$ cat src/rtl/alu_cmd_seq_if.sv
// Command, ALU-side and response signal bundle for alu_cmd_seq.
// slave = sequencer view, master = command source / ALU / consumer view.
interface alu_cmd_seq_if #(
  parameter int DATA_W  = 16,
  parameter int OPSEL_W = 6
);
  logic               cmd_valid;
  logic               cmd_ready;
  logic [DATA_W-1:0]  cmd_a;
  logic [DATA_W-1:0]  cmd_b;
  logic [OPSEL_W-1:0] cmd_opsel;

  logic [DATA_W-1:0]  alu_op_a;
  logic [DATA_W-1:0]  alu_op_b;
  logic [OPSEL_W-1:0] alu_opsel;
  logic [DATA_W-1:0]  alu_res_l;
  logic [DATA_W-1:0]  alu_res_h;
  logic [3:0]         alu_flags;

  logic               rsp_valid;
  logic               rsp_ready;
  logic [DATA_W-1:0]  rsp_res_l;
  logic [DATA_W-1:0]  rsp_res_h;
  logic [3:0]         rsp_flags;
  logic               rsp_err;

  modport slave (
    input  cmd_valid, cmd_a, cmd_b, cmd_opsel,
    output cmd_ready,
    output alu_op_a, alu_op_b, alu_opsel,
    input  alu_res_l, alu_res_h, alu_flags,
    output rsp_valid, rsp_res_l, rsp_res_h, rsp_flags, rsp_err,
    input  rsp_ready
  );

  modport master (
    output cmd_valid, cmd_a, cmd_b, cmd_opsel,
    input  cmd_ready,
    input  alu_op_a, alu_op_b, alu_opsel,
    output alu_res_l, alu_res_h, alu_flags,
    input  rsp_valid, rsp_res_l, rsp_res_h, rsp_flags, rsp_err,
    output rsp_ready
  );
endinterface

$ cat src/rtl/alu_cmd_seq.sv
// Command FIFO + sequencer that issues one command at a time to a combinational ALU and returns its results.
// Optional divide-by-zero trap: define ALU_CMD_SEQ_DIV0_TRAP_EN.
module alu_cmd_seq #(
  parameter int DATA_W     = 16,
  parameter int OPSEL_W    = 6,
  parameter int OPC_MSB    = 5,
  parameter int OPC_LSB    = 3,
  parameter int DIV_OPC    = 3,
  parameter int FIFO_DEPTH = 4,
  parameter int SETTLE_CYC = 1
) (
  input  logic          clk,
  input  logic          rst_n,
  alu_cmd_seq_if.slave  bus,
  output logic          busy
);
  localparam int AW    = $clog2(FIFO_DEPTH);
  localparam int CW    = AW + 1;
  localparam int CMD_W = 2 * DATA_W + OPSEL_W;
  localparam int OPC_W = OPC_MSB - OPC_LSB + 1;
  localparam int SW    = 4;
`ifdef ALU_CMD_SEQ_DIV0_TRAP_EN
  localparam bit TRAP_EN = 1'b1;
`else
  localparam bit TRAP_EN = 1'b0;
`endif

  typedef enum logic [1:0] {ST_IDLE, ST_SETTLE, ST_CAPTURE, ST_HOLD} state_e;

  logic [CMD_W-1:0]   mem_q [FIFO_DEPTH];
  logic [AW-1:0]      wr_ptr_q, wr_ptr_d, rd_ptr_q, rd_ptr_d;
  logic [CW-1:0]      count_q, count_d;
  logic               cmd_ready_q, cmd_ready_d;
  logic               busy_q, busy_d;
  state_e             state_q, state_d;
  logic [SW-1:0]      cnt_q, cnt_d;
  logic               trap_q, trap_d;
  logic [DATA_W-1:0]  op_a_q, op_a_d, op_b_q, op_b_d;
  logic [OPSEL_W-1:0] opsel_q, opsel_d;
  logic               rsp_valid_q, rsp_valid_d;
  logic [DATA_W-1:0]  res_l_q, res_l_d, res_h_q, res_h_d;
  logic [3:0]         flags_q, flags_d;
  logic               err_q, err_d;

  logic               push_s, pop_s, div_zero_s, trap_s;
  logic [DATA_W-1:0]  head_a_s, head_b_s;
  logic [OPSEL_W-1:0] head_opsel_s;

  assign push_s = bus.cmd_valid && cmd_ready_q;
  assign {head_a_s, head_b_s, head_opsel_s} = mem_q[rd_ptr_q];
  assign div_zero_s = (head_opsel_s[OPC_MSB:OPC_LSB] == OPC_W'(DIV_OPC)) &&
                      (head_b_s == {DATA_W{1'b0}});
  assign trap_s = TRAP_EN && div_zero_s;

  // Sequencer next state: issue, settle countdown, capture, response hold
  always_comb begin
    state_d     = state_q;
    cnt_d       = cnt_q;
    trap_d      = trap_q;
    op_a_d      = op_a_q;
    op_b_d      = op_b_q;
    opsel_d     = opsel_q;
    rsp_valid_d = rsp_valid_q;
    res_l_d     = res_l_q;
    res_h_d     = res_h_q;
    flags_d     = flags_q;
    err_d       = err_q;
    pop_s       = 1'b0;
    case (state_q)
      ST_IDLE: begin
        if (count_q != {CW{1'b0}}) begin
          pop_s = 1'b1;
          if (trap_s) begin
            trap_d  = 1'b1;
            state_d = ST_CAPTURE;
          end else begin
            trap_d  = 1'b0;
            op_a_d  = head_a_s;
            op_b_d  = head_b_s;
            opsel_d = head_opsel_s;
            cnt_d   = SW'(SETTLE_CYC);
            state_d = ST_SETTLE;
          end
        end else begin
          state_d = ST_IDLE;
        end
      end
      ST_SETTLE: begin
        cnt_d = cnt_q - SW'(1);
        if (cnt_q == SW'(1)) begin
          state_d = ST_CAPTURE;
        end else begin
          state_d = ST_SETTLE;
        end
      end
      ST_CAPTURE: begin
        rsp_valid_d = 1'b1;
        state_d     = ST_HOLD;
        if (trap_q) begin
          res_l_d = {DATA_W{1'b0}};
          res_h_d = {DATA_W{1'b0}};
          flags_d = 4'b0011;
          err_d   = 1'b1;
        end else begin
          res_l_d = bus.alu_res_l;
          res_h_d = bus.alu_res_h;
          flags_d = bus.alu_flags;
          err_d   = 1'b0;
        end
      end
      ST_HOLD: begin
        if (bus.rsp_ready) begin
          rsp_valid_d = 1'b0;
          state_d     = ST_IDLE;
        end else begin
          state_d = ST_HOLD;
        end
      end
      default: begin
        state_d = ST_IDLE;
      end
    endcase
  end

  // FIFO pointer/count update; ready and busy are registered from next-cycle values
  always_comb begin
    wr_ptr_d = wr_ptr_q;
    rd_ptr_d = rd_ptr_q;
    count_d  = count_q;
    if (push_s) begin
      wr_ptr_d = wr_ptr_q + AW'(1);
    end else begin
      wr_ptr_d = wr_ptr_q;
    end
    if (pop_s) begin
      rd_ptr_d = rd_ptr_q + AW'(1);
    end else begin
      rd_ptr_d = rd_ptr_q;
    end
    case ({push_s, pop_s})
      2'b10:   count_d = count_q + CW'(1);
      2'b01:   count_d = count_q - CW'(1);
      default: count_d = count_q;
    endcase
    cmd_ready_d = (count_d != CW'(FIFO_DEPTH));
    busy_d      = (state_d != ST_IDLE) || (count_d != {CW{1'b0}});
  end

  // Command storage; contents are don't-care until written
  always_ff @(posedge clk) begin
    if (push_s) begin
      mem_q[wr_ptr_q] <= {bus.cmd_a, bus.cmd_b, bus.cmd_opsel};
    end
  end

  // All control and output registers with synchronous active-low reset
  always_ff @(posedge clk) begin
    if (!rst_n) begin
      state_q     <= ST_IDLE;
      cnt_q       <= {SW{1'b0}};
      trap_q      <= 1'b0;
      wr_ptr_q    <= {AW{1'b0}};
      rd_ptr_q    <= {AW{1'b0}};
      count_q     <= {CW{1'b0}};
      cmd_ready_q <= 1'b1;
      busy_q      <= 1'b0;
      op_a_q      <= {DATA_W{1'b0}};
      op_b_q      <= {DATA_W{1'b0}};
      opsel_q     <= {OPSEL_W{1'b0}};
      rsp_valid_q <= 1'b0;
      res_l_q     <= {DATA_W{1'b0}};
      res_h_q     <= {DATA_W{1'b0}};
      flags_q     <= 4'b0000;
      err_q       <= 1'b0;
    end else begin
      state_q     <= state_d;
      cnt_q       <= cnt_d;
      trap_q      <= trap_d;
      wr_ptr_q    <= wr_ptr_d;
      rd_ptr_q    <= rd_ptr_d;
      count_q     <= count_d;
      cmd_ready_q <= cmd_ready_d;
      busy_q      <= busy_d;
      op_a_q      <= op_a_d;
      op_b_q      <= op_b_d;
      opsel_q     <= opsel_d;
      rsp_valid_q <= rsp_valid_d;
      res_l_q     <= res_l_d;
      res_h_q     <= res_h_d;
      flags_q     <= flags_d;
      err_q       <= err_d;
    end
  end

  assign bus.cmd_ready = cmd_ready_q;
  assign bus.alu_op_a  = op_a_q;
  assign bus.alu_op_b  = op_b_q;
  assign bus.alu_opsel = opsel_q;
  assign bus.rsp_valid = rsp_valid_q;
  assign bus.rsp_res_l = res_l_q;
  assign bus.rsp_res_h = res_h_q;
  assign bus.rsp_flags = flags_q;
  assign bus.rsp_err   = err_q;
  assign busy          = busy_q;
endmodule

$ cat src/flat_wrapper.sv
// flat-port wrapper written by rule: the top's interface ports become plain ports
module alu_cmd_seq_flat 
#(
  parameter int DATA_W     = 16,
  parameter int OPSEL_W    = 6,
  parameter int OPC_MSB    = 5,
  parameter int OPC_LSB    = 3,
  parameter int DIV_OPC    = 3,
  parameter int FIFO_DEPTH = 4,
  parameter int SETTLE_CYC = 1
)
  (clk, rst_n, busy, bus_cmd_valid, bus_cmd_a, bus_cmd_b, bus_cmd_opsel, bus_cmd_ready, bus_alu_op_a, bus_alu_op_b, bus_alu_opsel, bus_alu_res_l, bus_alu_res_h, bus_alu_flags, bus_rsp_valid, bus_rsp_res_l, bus_rsp_res_h, bus_rsp_flags, bus_rsp_err, bus_rsp_ready);
  alu_cmd_seq_if #(.DATA_W(DATA_W), .OPSEL_W(OPSEL_W)) bus_i ();
  input  logic clk;
  input  logic rst_n;
  output logic busy;
  input wire logic [$bits(bus_i.cmd_valid)-1:0] bus_cmd_valid;
  input wire logic [$bits(bus_i.cmd_a)-1:0] bus_cmd_a;
  input wire logic [$bits(bus_i.cmd_b)-1:0] bus_cmd_b;
  input wire logic [$bits(bus_i.cmd_opsel)-1:0] bus_cmd_opsel;
  output wire logic [$bits(bus_i.cmd_ready)-1:0] bus_cmd_ready;
  output wire logic [$bits(bus_i.alu_op_a)-1:0] bus_alu_op_a;
  output wire logic [$bits(bus_i.alu_op_b)-1:0] bus_alu_op_b;
  output wire logic [$bits(bus_i.alu_opsel)-1:0] bus_alu_opsel;
  input wire logic [$bits(bus_i.alu_res_l)-1:0] bus_alu_res_l;
  input wire logic [$bits(bus_i.alu_res_h)-1:0] bus_alu_res_h;
  input wire logic [$bits(bus_i.alu_flags)-1:0] bus_alu_flags;
  output wire logic [$bits(bus_i.rsp_valid)-1:0] bus_rsp_valid;
  output wire logic [$bits(bus_i.rsp_res_l)-1:0] bus_rsp_res_l;
  output wire logic [$bits(bus_i.rsp_res_h)-1:0] bus_rsp_res_h;
  output wire logic [$bits(bus_i.rsp_flags)-1:0] bus_rsp_flags;
  output wire logic [$bits(bus_i.rsp_err)-1:0] bus_rsp_err;
  input wire logic [$bits(bus_i.rsp_ready)-1:0] bus_rsp_ready;
  assign bus_i.cmd_valid = bus_cmd_valid;
  assign bus_i.cmd_a = bus_cmd_a;
  assign bus_i.cmd_b = bus_cmd_b;
  assign bus_i.cmd_opsel = bus_cmd_opsel;
  assign bus_cmd_ready = bus_i.cmd_ready;
  assign bus_alu_op_a = bus_i.alu_op_a;
  assign bus_alu_op_b = bus_i.alu_op_b;
  assign bus_alu_opsel = bus_i.alu_opsel;
  assign bus_i.alu_res_l = bus_alu_res_l;
  assign bus_i.alu_res_h = bus_alu_res_h;
  assign bus_i.alu_flags = bus_alu_flags;
  assign bus_rsp_valid = bus_i.rsp_valid;
  assign bus_rsp_res_l = bus_i.rsp_res_l;
  assign bus_rsp_res_h = bus_i.rsp_res_h;
  assign bus_rsp_flags = bus_i.rsp_flags;
  assign bus_rsp_err = bus_i.rsp_err;
  assign bus_i.rsp_ready = bus_rsp_ready;
  alu_cmd_seq #(.DATA_W(DATA_W), .OPSEL_W(OPSEL_W), .OPC_MSB(OPC_MSB), .OPC_LSB(OPC_LSB), .DIV_OPC(DIV_OPC), .FIFO_DEPTH(FIFO_DEPTH), .SETTLE_CYC(SETTLE_CYC)) u_core (.clk(clk), .rst_n(rst_n), .bus(bus_i), .busy(busy));
endmodule
$ cat config.mk
export PLATFORM = asap7
export DESIGN_NAME = alu_cmd_seq_flat
export DESIGN_NICKNAME = d
export VERILOG_FILES = /design/src/rtl/alu_cmd_seq_if.sv /design/src/rtl/alu_cmd_seq.sv /design/src/flat_wrapper.sv
export SDC_FILE = /design/constraint.sdc
export NUM_CORES = 1
export LEC_CHECK = 0
export BUFFER_PORTS_ARGS = -buffer_cell BUFx2_ASAP7_75t_R
export CORE_UTILIZATION = 58
export CORNER = WC
export CTS_CLUSTER_DIAMETER = 50
export DETAILED_ROUTE_END_ITERATION = 12
export GPL_ROUTABILITY_DRIVEN = 1
export PLACE_DENSITY = 0.81
export SYNTH_ARGS = -nofsm -noshare
export SYNTH_HDL_FRONTEND = slang
export SYNTH_SLANG_ARGS = --single-unit
$ cat constraint.sdc
# times in ps, capacitances in fF
create_clock -name clk -period 640 [get_ports clk]
set_input_delay 128 -clock clk [delete_from_list [all_inputs] [get_ports clk]]
set_output_delay 128 -clock clk [all_outputs]
set_load 2 [all_outputs]
# After elaboration in Yosys (flattened, before gate mapping)
# Memories as Yosys holds them, arrays and structs flattened. A register that Yosys moved wholly into a read port is not among the register bits.
# Index checks and enable logic that the tools add are counted.
dict set report word_totals {
  elab_cells 51
  n_memories 1
  mem_bits_rw 152
  regBits 52
  output_inout_bits 78
}
# memory words width rd rd_ports_with_merged_regs write_ports line
set memory_table {}
lappend memory_table {u_core.mem_q 4 38 1 1 1 alu_cmd_seq.sv:30} ;# logic [CMD_W-1:0] mem_q [FIFO_DEPTH];
dict set report classes {
  addsub 5
  reduce_logical 12
  n_eq_ne 9
  mux 13
}
# op n
set ops {}
lappend ops {{case mux 2 bit (4 select lines)} 1}
lappend ops {{case mux 4 bit (2 select lines)} 1}
lappend ops {{equality test 2 bit, second input constant} 3}
lappend ops {{two-way mux 1 bit} 6}
lappend ops {{case mux 3 bit (2 select lines)} 1}
lappend ops {{AND reduction 2 bit} 3}
lappend ops {{nonzero test 2 bit} 3}
lappend ops {{nonzero test 3 bit} 2}
lappend ops {{adder 2 x 1 -> 2 bit, second input constant} 2}
lappend ops {{equality test 2 x 1 -> 1 bit, second input constant} 2}
lappend ops {{equality test 4 x 1 -> 1 bit, second input constant} 1}
lappend ops {{two-way mux 2 bit} 2}
lappend ops {{two-way mux 4 bit} 1}
lappend ops {{subtractor 4 x 1 -> 4 bit, second input constant} 1}
lappend ops {{adder 3 x 1 -> 3 bit, second input constant} 1}
lappend ops {{inequality test 3 bit, second input constant} 1}
lappend ops {{subtractor 3 x 1 -> 3 bit, second input constant} 1}
lappend ops {{logical NOT 2 bit} 1}
lappend ops {{inequality test 2 x 1 -> 1 bit, second input constant} 1}
lappend ops {{inequality test 2 bit, second input constant} 1}
lappend ops {{case mux 1 bit (2 select lines)} 1}
lappend ops {{logical AND 1 bit} 1}
lappend ops {{logical NOT 1 bit} 1}
lappend ops {{logical OR 1 bit} 1}

# Longest topological paths before layout
# Gate-level depths: netlist (run 1).
dict set report depth {
  ltp_word 7
  mapped_depth 10
  ltp_nobuf 8
}

# Worst setup path before layout (run 1)
# No wires, ideal clock.
dict set report synth_path {
  kind {register -> register}
  start {register u_core.count_q[0]}
  end {register u_core.busy_q (netlist: u_core.busy)}
  path_stages_with_launch 10
  synth_period_minus_slack_ps 556.2
  t_arrival_ps 545.4
  n_path_buf 1
  required_ps 629.1
  setup_ps 10.9
  setup_slack_ps 83.8
  path_cell_list {DFFHQNx1 AND3x2 NOR2x2 BUFx2 NAND2x1 FAx1 OR4x1 AO221x1 NAND2x1 NAND3x1}
}
dict set report synth_between {
  elab_chain_cells 7
  word_cells_on_any_way 13
  cone_classes {2 x add/sub; 2 x eq/ne; 5 x mux; 4 x reduce/logical}
}
# item line
set synth_rtl {}
lappend synth_rtl {{start: declaration} alu_cmd_seq.sv:32} ;# logic [CW-1:0] count_q, count_d;
lappend synth_rtl {{start signal: assignment} alu_cmd_seq.sv:164} ;# count_q <= {CW{1'b0}};
lappend synth_rtl {{start signal: assignment} alu_cmd_seq.sv:181} ;# count_q <= count_d;
lappend synth_rtl {{nonzero test 3 bit} alu_cmd_seq.sv:71} ;# if (count_q != {CW{1'b0}}) begin
lappend synth_rtl {{two-way mux 1 bit} alu_cmd_seq.sv:71}
lappend synth_rtl {{two-way mux 1 bit} alu_cmd_seq.sv:69} ;# case (state_q)
lappend synth_rtl {{equality test 2 x 1 -> 1 bit / equality test 2 bit (equally long branches)} alu_cmd_seq.sv:140} ;# case ({push_s, pop_s})
lappend synth_rtl {{case mux 3 bit (2 select lines)} alu_cmd_seq.sv:140}
lappend synth_rtl {{nonzero test 3 bit} alu_cmd_seq.sv:146} ;# busy_d = (state_d != ST_IDLE) || (count_d != {CW{1'b0}});
lappend synth_rtl {{logical OR 1 bit (*)} alu_cmd_seq.sv:146}
lappend synth_rtl {{end signal: assignment} alu_cmd_seq.sv:183} ;# busy_q <= busy_d;
lappend synth_rtl {{end: declaration} alu_cmd_seq.sv:34} ;# logic busy_q, busy_d;
# Mark *: on every way between the ends. The rest lies on a longest branch, timed or not.
# A chain may end at the register's enable or synchronous reset.

# Worst setup path in the final report (run 1)
# Ends and elaborated chain as after synthesis.

==> results of run 1 <==
[cells in the mapped netlist, drive strengths merged]
| cell type | instances |
|---|---|
| AND3 | 7 |
| OA21 | 28 |
| DFFHQN | 242 |
| OAI21 | 3 |
| OR4 | 2 |
| OR3 | 32 |
| XNOR2 | 4 |
| NAND2 | 90 |
| AND4 | 20 |
| OA211 | 100 |
| FA | 1 |
| AOI21 | 8 |
| OR2 | 1 |
| AND2 | 22 |
| AO22 | 1 |
| BUF | 139 |
| AO21 | 221 |
| TIELO | 1 |
| INV | 138 |
| NOR2 | 158 |
| NAND3 | 1 |
| AO221 | 1 |
[layout make-up]
class                           instances  share of cell area [%]
Sequential cell                       242                    42.6
Multi-Input combinational cell        700                    39.8
Timing Repair Buffer                  168                    7.62
Tap cell                              120                    2.11
Clock buffer                           51                    4.13
Tie cell                                1                  0.0264
Inverter                              138                    3.68
Clock inverter                          1                  0.0440
[layer usage]
metal	routed length (um)	track usage, %	up-vias
M1	-	-	4067
M2	1090	23.5	5254
M3	1260	19.1	567
M4	289	2.54	115
M5	129	3.03	0
M6	0	0	0
M7	0	0	-
[logic make-up (layout without fill, tap and decap cells)]
group | after synthesis | after routing | share of synthesized area [%]
other | 1 | 1 | 0.0284
flip-flops | 242 | 242 | 45.9
AO/OA/AOI/OAI | 362 | 362 | 23.0
AND/OR/NAND/NOR | 333 | 333 | 19.3
buffers and inverters | 277 | 358 | 11.2
XOR/XNOR | 4 | 4 | 0.417
adder cells (fa/ha/maj) | 1 | 1 | 0.133
[power groups by stage]
stage	Sequential, W	Combinational (W)	Clock (W)
6_report	0.000752	0.000617	0.000270
5_1_grt	0.000762	0.000653	0.000283
4_1_cts	0.000753	0.000619	0.000272
3_5_place_dp	0.000766	0.000616	0
3_3_place_gp	0.000763	0.000610	0
2_1_floorplan	0.000750	0.000572	0
[flip-flops by register name, indices dropped and copies added, names as in the netlist]
register	count
u_core.bus.rsp_res_l	16
u_core.busy	1
u_core.rd_ptr_q	2
u_core.wr_ptr_q	2
u_core.bus.rsp_res_h	16
u_core.bus.cmd_ready	1
u_core.bus.alu_op_a	16
u_core.cnt_q	4
u_core.state_q	2
u_core.bus.rsp_valid	1
u_core.bus.alu_opsel	6
u_core.bus.alu_op_b	16
u_core.mem_q	152
u_core.count_q	3
u_core.bus.rsp_flags	4
[metrics by stage]
stage                     util, %  instances  area, um^2  setup WS (ps)  total power, W
after global placement       60.3       1369         159            135         0.00137
final                        63.0       1421         166            110         0.00164
after floorplan                 -       1220         154           83.8         0.00132
after detailed placement     60.3       1369         159            120         0.00138
after global routing         63.0       1421         166           88.6         0.00170
after CTS                    63.0       1421         166            108         0.00164
[worst max path at each step]
stage / start / end / depth (start not counted)
2_1_floorplan: u_core.count_q[0] / u_core.busy / 9
3_3_place_gp: u_core.count_q[0] / u_core.busy / 8
3_5_place_dp: u_core.count_q[0] / u_core.busy / 8
4_1_cts: u_core.count_q[0] / u_core.busy / 8
5_1_grt: u_core.count_q[0] / u_core.busy / 8
6_report: u_core.count_q[0] / u_core.busy / 8
[layout by cell type (no fill, tap or decap), types with 8 or more instances in the layout]
cell type,instances
DFFHQNx1,239
AO21x1,221
BUFx2,172
NOR2x1,157
INVx1,135
OA211x2,100
NAND2x1,89
OR3x1,32
OA21x2,28
BUFx8,26
AND2x2,21
AND4x1,20
AOI21x1,8
==> results.md, run 1 <==
* Status: completed
* CP max stage delay at 124 ps
* RSZ-0062 raised after global routing: no
* Setup crit end kind: flip-flop
* Worst Hold Class: input pin to flip-flop
* DRT Pass-1 Iters at 4
* Starting DRT DRC Count at 307
* CTS tree: built
* R2r setup slk at 110 ps
* Core Area at 263 um^2
* Comb pwr share at 37.6%
* Area of the multi-input gates at 66.0 um^2
* Rel. slew slack at 16.4%
* Fin nets at 1359
* CP required at 778 ps
* Antenna Nets Post-Route at 0
* DPL Wire Length at 1.69 mm
* PwrDens at 9880 nW/um^2
* Pleak at 1970 nW
* Post-synth top area cell: DFFHQNx1
* Critical Path Fanout Max at 7
* Worst VDD drop at 4.02 mV
* Post-CTS sizing at 0
* Total Wirelength at 2.76 mm
* CP top delay family: simple AND/OR/NAND/NOR gates
* Htree depth at 1
* Die height at 18.3 um
* Clock skew at 12.2 ps
* Number of I/O pins at 156
* Clk root buf: BUFx4
* Vias in the first global route at 9488
* Part of the power in registers at 45.9%
* TritonCTS Buffers at 29
* Pin count of the biggest net entering global routing at 79
* Critical Path, Cell by Cell: AND3x2 > NOR2x2 > NAND2x1 > FAx1 > OR4x1 > AO221x1 > NAND2x1 > NAND3x1
* Synth top area share at 45.9%
* # port buffers at 154
* Drt via density at 7.04
* Area Overhead vs Synth at 7.81%
* Mapped cell area at 154 um^2
* Pins Over Slew Limit at 0
* Min cycle time layout at 530 ps
* Hold EP: u_core.mem_q[2][18]
* Yosys cell types at 30
* Share of layout cells above drive strength 1 at 29.6%
* Clk slew on worst S/H paths at 24 ps
* Avg WL per Cell at 1.95 um
* Largest cells by area after synthesis: DFFHQNx1 (46%), AO21x1 (13%), NOR2x1 (8.9%), OA211x2 (7.6%), NAND2x1 (5.1%)
* CTS Hold Bufs at 0
* R2R depth at 8
* Synth Area per Inst at 0.126 um^2
* Slowest cell on crit path: DFFHQNx1
* Hold path startpoint: bus_cmd_b[12]
* First-pass GRT wire length at 4.49 mm
* Slew at the pin closest to its max-slew limit at 267 ps
* Final hold vios at 0
* Antenna Cells at 0
* Final period util at 82.8%
* Fill count at 1356
* Synthesis-stage register bit count at 242
* Global-route usage over all layers at 9.83%
* Most used cell, CP: NAND2x1
* Mapped Nets at 1299
* Yosys warning total at 1
* Die Width at 18.3 um
* Clock share of power at 16.5%
* CP Launch Type: flip-flop
* Worst-Skew Late Latency at 147 ps
* Crit Path Class: flip-flop to flip-flop
* Final setup TNS at 0 ps
* Buf/Inv on CP at 0
* Via count at 10000
* # Post-CTS Setup Buffers at 0
* Reg2reg start: u_core.count_q[0]
* Net Sw Frac at 31.0%
* Die area at 334 um^2
* Hold path cells at 2
* Minimum hold slack at 19.3 ps
* Seq/Total Area, Yosys at 45.9%
* Number of max-cap violations at 0
* Starting Density at 58.4%
* # clock sinks at 242
* Switching power at 0.000509 W
* Clock Path Buffers at 3
* Setup-failing EPs final at 0
* Num rows at 60
* Internal cell power at 0.00113 W
* Routability congestion estimate at 0.529
* Drt drc at 0
* CP arrival at 668 ps
* Synth Instances at 1220
* FMAX at 1890 MHz
* R2R Path End: u_core.busy
* Overflow after GRT at 0
* FF+latch area at 70.6 um^2
(Power assumes the default switching activity.)
==> inputs of run 2 (changes only) <==
--- a/config.mk
+++ b/config.mk
@@ -5,6 +5,7 @@
 export SDC_FILE = /design/constraint.sdc
 export NUM_CORES = 1
 export LEC_CHECK = 0
+export ABC_AREA = 1
 export BUFFER_PORTS_ARGS = -buffer_cell BUFx2_ASAP7_75t_R
 export CORE_UTILIZATION = 58
 export CORNER = WC
==> constraint.sdc (replaced) <==
# times in ps, capacitances in fF
create_clock -name clk -period 540 [get_ports clk]
set_input_delay 108 -clock clk [delete_from_list [all_inputs] [get_ports clk]]
set_output_delay 108 -clock clk [all_outputs]
set_load 2 [all_outputs]
==> run 2 against run 1 <==
- core utilization up 3.1 points
- count of clock-buffer cells in the layout down 3
- clock power up 16%
- non-clock buffer count up 49
- global-route usage down 0.090 points
- highest routed layer unchanged
- flip-flop and latch count unchanged
- routed wire length down 0.65%
- power up 25%
==> results.md, run 2 <==
* Status: completed
* Top FF cell, synth: DFFHQNx1
* Pin count of the biggest net entering global routing at 77 (-2.5%)
* Antenna Nets Post-Route at 0 (unchanged)
* Slowest cell on crit path: DFFHQNx1
* Routability congestion estimate at 0.542 (+2.4%)
* Critical Path, Cell by Cell: NAND3x1 > NAND3x1 > FAx1 > AND3x1 > NAND2x2 > NAND3x1 > AND3x1
* Most frequent cells in the layout: DFFHQNx1 (240), AO21x1 (232), BUFx2 (213)
* PwrDens at 12000 nW/um^2 (+21%)
* Pleak at 2070 nW (+4.7%)
* Largest family of logic cells by synthesized area: compound AO/OA/AOI/OAI gates
* Htree depth at 1 (unchanged)
* Synth Instances at 1179 (-3.4%)
* CP arrival at 592 ps (-76 ps)
* Minimum hold slack at 12.2 ps (-7.15 ps)
* Simple-gate area share of the yosys netlist at 18.7% (-0.61 points)
* Avg WL per Cell at 1.90 um (-2.2%)
* CP top delay family: simple AND/OR/NAND/NOR gates
* Synthesis-stage register bit count at 242 (unchanged)
* Vias in the first global route at 9294 (-2.0%)
* Die area at 333 um^2 (-0.47%)
* Compound-Gate Fraction of Synth Area at 26.2% (+3.2 points)
* Yosys cell types at 26 (-13%)
* DRT Pass-1 Iters at 3 (-1)
* Clock skew at 11.4 ps (-0.785 ps)
* Rel. slew slack at 13.3% (-3.2 points)
* CTS tree: built
* Worst Hold Class: input pin to flip-flop
* Area of the multi-input gates at 68.9 um^2 (+4.4%)
* Mapped Nets at 1258 (-3.2%)
* Worst-Skew Late Latency at 146 ps (about the same)
* Core Area at 258 um^2 (-2.0%)
* Setup-failing EPs final at 0 (unchanged)
* # clock sinks at 242 (unchanged)
* Share of layout cells above drive strength 1 at 33.6% (+4.0 points)
* Worst VDD drop at 7.45 mV (+85%)
* Starting Density at 59.3% (+0.88 points)
* CP max stage delay at 109 ps (-15 ps)
* Total Wirelength at 2.75 mm (-0.65%)
* Overflow after GRT at 0 (unchanged)
* DPL Wire Length at 1.72 mm (+1.7%)
* # Post-CTS Setup Buffers at 0 (unchanged)
* Number of I/O pins at 156 (unchanged)
* Max reg flops at 152 (unchanged)
* Post-synth ARST share at 0% (unchanged)
* Synth top area share at 46.1% (+0.24 points)
* Num rows at 59 (-1.7%)
* FMAX at 2120 MHz (+12%)
* Clk slew on worst S/H paths at 23 ps (about the same)
* Final hold vios at 0 (unchanged)
* Most used cell, CP: NAND3x1
* # port buffers at 154 (unchanged)
* XOR/XNOR Fraction of Synth Area at 0% (-0.42 points)
* Mapped cell area at 153 um^2 (-0.52%)
* Critical Path Fanout Max at 4 (-3)
* Area Overhead vs Synth at 11.4%
* CP Launch Type: flip-flop
* CTS Hold Bufs at 25 (+25)
* Die height at 18.2 um (-0.24%)
* Pins Over Slew Limit at 0 (unchanged)
* Drt drc at 0 (unchanged)
* Most frequent cells after synthesis: DFFHQNx1 (242), AO21x1 (232), NOR2x1 (160)
* Post-synth top area cell: DFFHQNx1
* Die Width at 18.2 um (-0.24%)
* Buf/Inv on CP at 0 (unchanged)
* Count leader, synth: DFFHQNx1
* Number of max-cap violations at 0 (unchanged)
* Starting DRT DRC Count at 189 (-38%)
* TritonCTS Buffers at 29 (unchanged)
* Yosys warning total at 1 (unchanged)
* Clock Path Buffers at 3 (unchanged)
* Synth Area per Inst at 0.130 um^2 (+2.9%)
* CP required at 660 ps (-118 ps)
* Post-CTS sizing at 0 (unchanged)
* Global-route usage over all layers at 9.74% (-0.090 points)
* FF+latch area at 70.6 um^2 (about the same)
* Fin nets at 1386 (+2.0%)
* Via count at 10100 (+0.84%)
* Final setup TNS at 0 ps (unchanged)
* RSZ-0062 raised after global routing: no
* Largest cells by area after synthesis: DFFHQNx1 (46%), AO21x1 (13%), NOR2x1 (9.1%), OA21x2 (6.3%), BUFx2 (5.0%)
* Setup crit end kind: flip-flop
* Biggest register: u_core.mem_q
* Min cycle time layout at 472 ps (-58.4 ps)
* Crit Path Class: flip-flop to flip-flop
* Slew at the pin closest to its max-slew limit at 278 ps (+10.2 ps)
* Fill count at 1362 (+0.44%)
* Most common cell after layout, fill and taps aside: DFFHQNx1
* Seq/Total Area, Yosys at 46.1% (+0.24 points)
* Drt via density at 6.99 (-0.70%)
* First-pass GRT wire length at 4.44 mm (-1.2%)
* Antenna Cells at 0 (unchanged)
* Clk root buf: BUFx4
* Final period util at 87.4% (+4.5 points)
* Adder-cell share of the synthesized area at 0.133% (+0.00070 points)
-- run 2: per-stage QoR --
stage | utilization, % | power (W) | area [um^2] | std cells | setup slack, ps
global route | 66.1 | 0.00212 | 170 | 1443 | 52.0
global placement | 62.3 | 0.00173 | 161 | 1354 | 68.6
detailed placement | 62.3 | 0.00174 | 161 | 1354 | 63.3
finish | 66.1 | 0.00205 | 170 | 1443 | 68.3
floorplan | - | 0.00164 | 153 | 1179 | 62.3
CTS | 65.6 | 0.00205 | 169 | 1428 | 68.7
-- run 2: final timing paths --
| check | from | to | slack, ps | cells after the start |
|---|---|---|---|---|
| hold reg to reg | u_core.bus.alu_opsel[5] | u_core.bus.alu_opsel[5] | 86 | 1 |
| hold / removal | bus_alu_res_l[14] | u_core.bus.rsp_res_l[14] | 12 | 2 |
| setup / recovery | u_core.count_q[1] | u_core.count_q[2] | 68 | 7 |
| setup reg to reg | u_core.count_q[1] | u_core.count_q[2] | 68 | 7 |
-- run 2: final cells by class --
cell class,count,share of cell area [%]
Sequential cell,242,41.4
Multi-Input combinational cell,722,40.4
Timing Repair Buffer,217,9.70
Clock buffer,48,3.87
Inverter,94,2.51
Tap cell,118,2.02
Clock inverter,1,0.0428
Tie cell,1,0.0257
-- run 2: power by group --
part	internal, W	switching, W
sequential	0.000756	0.000122
clock	0.000172	0.000140
combinational	0.000457	0.000397
total	0.00138	0.000659
-- run 2: kinds of logic (layout without fill, tap and decap cells) --
logic type,after synthesis,in the layout
AOI/OAI and AO/OA,407,407
adders and majority gates,1,1
buffers and inverters,214,360
DFF,242,242
other,1,1
and+or+nand+nor,314,314
-- run 2: worst reg2reg max path, stage delays in order, from the launching register on --
cell      delay (ps)
DFFHQNx1         109
NAND3x1           66
NAND3x1           46
FAx1              61
AND3x1            58
NAND2x2           19
NAND3x1           31
AND3x1            57
-- run 2: per-layer routing --
metal | routed length, um | GRT usage, % | vias up
M7 | 0 | 0 | -
M3 | 1300 | 19.2 | 514
M1 | - | - | 4080
M4 | 237 | 2.24 | 131
M6 | 0 | 0 | 0
M2 | 1100 | 23.5 | 5362
M5 | 106 | 2.71 | 0
==> inputs of run 3 (changes only) <==
--- a/config.mk
+++ b/config.mk
@@ -7,6 +7,7 @@
 export LEC_CHECK = 0
 export ABC_AREA = 1
 export BUFFER_PORTS_ARGS = -buffer_cell BUFx2_ASAP7_75t_R
+export CORE_ASPECT_RATIO = 0.7
 export CORE_UTILIZATION = 58
 export CORNER = WC
 export CTS_CLUSTER_DIAMETER = 50
==> run 3 against run 2 <==
- via count is 0.29% higher
- largest cell class unchanged
- final area is 0.28% lower
- clock power is 5% higher
- combinational power hardly changed
- register-to-register slack worse by 7 ps
- critical path type unchanged
- routed wire length is 0.91% higher
- count of clock-buffer cells in the layout is 2 higher
- maximum frequency is 1.5% lower
- first-iteration DRC count is 66% higher
- die area is 0.31% higher
==> results.md, run 3 (synthesis gave the netlist of run 2 again) <==
* R2r setup slk at 61 ps (-7 ps)
* WL M4 at 273 um (+15%)
* Finished Layout Cells at 1421 (-1.5%)
* Drt via density at 7.12 (+1.8%)
* Worst-Skew Late Latency at 144 ps (about the same)
* Final period util at 88.7% (+1.4 points)
* Most common cell after layout, fill and taps aside: DFFHQNx1
* Design Power at 0.00206 W (+0.74%)
* Design Area, Final at 170 um^2 (-0.28%)
* Clock skew at 13.0 ps (+1.61 ps)
* Status: completed
* CP max stage delay at 108 ps (about the same)
* Min cycle time layout at 479 ps (+7.33 ps)
* Final setup TNS at 0 ps (unchanged)
* Htree depth at 1 (unchanged)
* Die height at 15.6 um (-15%)
* R2R Path End: u_core.count_q[2]
* CP Launch Type: flip-flop
* Area after DPL at 160 um^2 (-0.44%)
* Antenna Nets Post-Route at 0 (unchanged)
* Global-route usage over all layers at 9.91% (+0.17 points)
* Rel. slew slack at 18.0% (+4.7 points)
* Clk slew on worst S/H paths at 24 ps (about the same)
* CP required at 655 ps (-5 ps)
* Via count at 10100 (+0.29%)
* DR top layer: M5
* Clock Path Buffers at 3 (unchanged)
* Max reg flops at 152 (unchanged)
* Overflow after GRT at 0 (unchanged)
* DRT Pass-1 Iters at 3 (unchanged)
* Post-CTS sizing at 0 (unchanged)
* Number of max-cap violations at 0 (unchanged)
* M3 wire len at 1.26 mm (-3.1%)
* Die area at 334 um^2 (+0.31%)
* CP arrival at 594 ps (+3 ps)
* Fin nets at 1380 (-0.43%)
* Core Area at 262 um^2 (+1.4%)
* Worst VDD drop at 3.94 mV (-47%)
* Crit Path Class: flip-flop to flip-flop
* Avg WL per Cell at 1.95 um (+2.5%)
* Pre-CTS setup slack at 59.6 ps (-3.64 ps)
* Starting DRT DRC Count at 314 (+66%)
* Setup-failing EPs final at 0 (unchanged)
* Slowest cell on crit path: DFFHQNx1
* Min setup slack post-route at 61.0 ps (-7.33 ps)
* Pin count of the biggest net entering global routing at 78 (+1.3%)
* Final hold vios at 0 (unchanged)
* Antenna Cells at 0 (unchanged)
* First-pass GRT wire length at 4.46 mm (+0.50%)
* Most used cell, CP: NAND3x1
* Worst Hold Class: input pin to flip-flop
* Die Width at 21.4 um (+17%)
* R2R depth at 7 (unchanged)
* FMAX at 2090 MHz (-1.5%)
* Pins Over Slew Limit at 0 (unchanged)
* # clock sinks at 242 (unchanged)
* Biggest register: u_core.mem_q
* Hold path cells at 2 (unchanged)
* Clk root buf: BUFx4
* WL M2 at 1.11 mm (+1.3%)
* Hold path startpoint: bus_cmd_a[3]
* # port buffers at 154 (unchanged)
* Fill count at 1336 (-1.9%)
* Most frequent cells in the layout: DFFHQNx1 (240), AO21x1 (232), BUFx2 (213)
* Critical Path Fanout Max at 4 (unchanged)
* Slew at the pin closest to its max-slew limit at 263 ps (-15.1 ps)
* Total Wirelength at 2.77 mm (+0.91%)
* Area of the multi-input gates at 68.9 um^2 (unchanged)
* FF+latch area at 70.6 um^2 (unchanged)
* Area Overhead vs Synth at 11.1%
* Dpl cells at 1334 (-1.5%)
* Hold EP: u_core.mem_q[1][25]
* Routability congestion estimate at 0.542 (unchanged)
* Critical Path, Cell by Cell: NAND3x1 > NAND3x1 > FAx1 > AND3x1 > NAND2x2 > NAND3x1 > AND3x1
* DPL Wire Length at 1.75 mm (+2.0%)
* Number of I/O pins at 156 (unchanged)
* Pleak at 2070 nW (about the same)
* TritonCTS Buffers at 28 (-3.4%)
* Drt drc at 0 (unchanged)
* Share of layout cells above drive strength 1 at 33.4% (-0.20 points)
* Vias in the first global route at 9288 (-0.065%)
* RSZ-0062 raised after global routing: no
* CTS tree: built
* PwrDens at 12100 nW/um^2 (+1.0%)
* Num rows at 50 (-15%)
* Starting Density at 58.5% (-0.83 points)
* Reg2reg start: u_core.count_q[1]
* Setup crit end kind: flip-flop
run 3: power breakdown:
| group | switching (W) | total, W | internal [W] |
|---|---|---|---|
| Clock | 0.000140 | 0.000327 | 0.000187 |
| Combinational | 0.000399 | 0.000855 | 0.000455 |
| Sequential | 0.000122 | 0.000879 | 0.000756 |
| Total | 0.000662 | 0.00206 | 0.00140 |
run 3: through the flow:
stage,utilization (%),hold WS (ps)
after floorplan,-,82.6
after global placement,61.2,85.7
after detailed placement,61.2,85.7
after CTS,64.2,0.00164
after global routing,65.0,0.110
final,65.0,9.52
run 3: worst max-delay path by stage:
stage	start	end	slack, ps
5_1_grt	u_core.count_q[1]	u_core.bus.cmd_ready	46
4_1_cts	u_core.count_q[1]	u_core.count_q[2]	60
2_1_floorplan	u_core.count_q[0]	u_core.bus.cmd_ready	62
6_report	u_core.count_q[1]	u_core.count_q[2]	61
3_5_place_dp	bus_cmd_valid	u_core.bus.cmd_ready	60
3_3_place_gp	bus_cmd_valid	u_core.bus.cmd_ready	67
run 3: worst max-delay path, delay by kind of cell (launching register included):
kind | cells | cell delay (ps)
fa+ha+maj | 1 | 59
flops | 1 | 108
simple gates | 6 | 281
run 3: final cells by class:
cell class              count  share of cell area [%]
clock buffers              50                    4.18
inverters                  94                    2.51
multi-input cells         722                    40.5
flip-flops and latches    242                    41.5
well taps                 100                    1.72
tie cells                   1                  0.0257
repair buffers            212                    9.49
run 3: repair_timing:
action                                 CTS  global route
setup buffers                            0             0
hold buffers                             9            28
endpoints found under the hold margin   19            93
run 3: per-layer routing:
metal / vias up / track usage (%)
M1: 4069 / -
M2: 5371 / 24.3
M3: 530 / 18.8
M4: 146 / 2.70
M5: 0 / 2.74
M6: 0 / 0
M7: - / 0
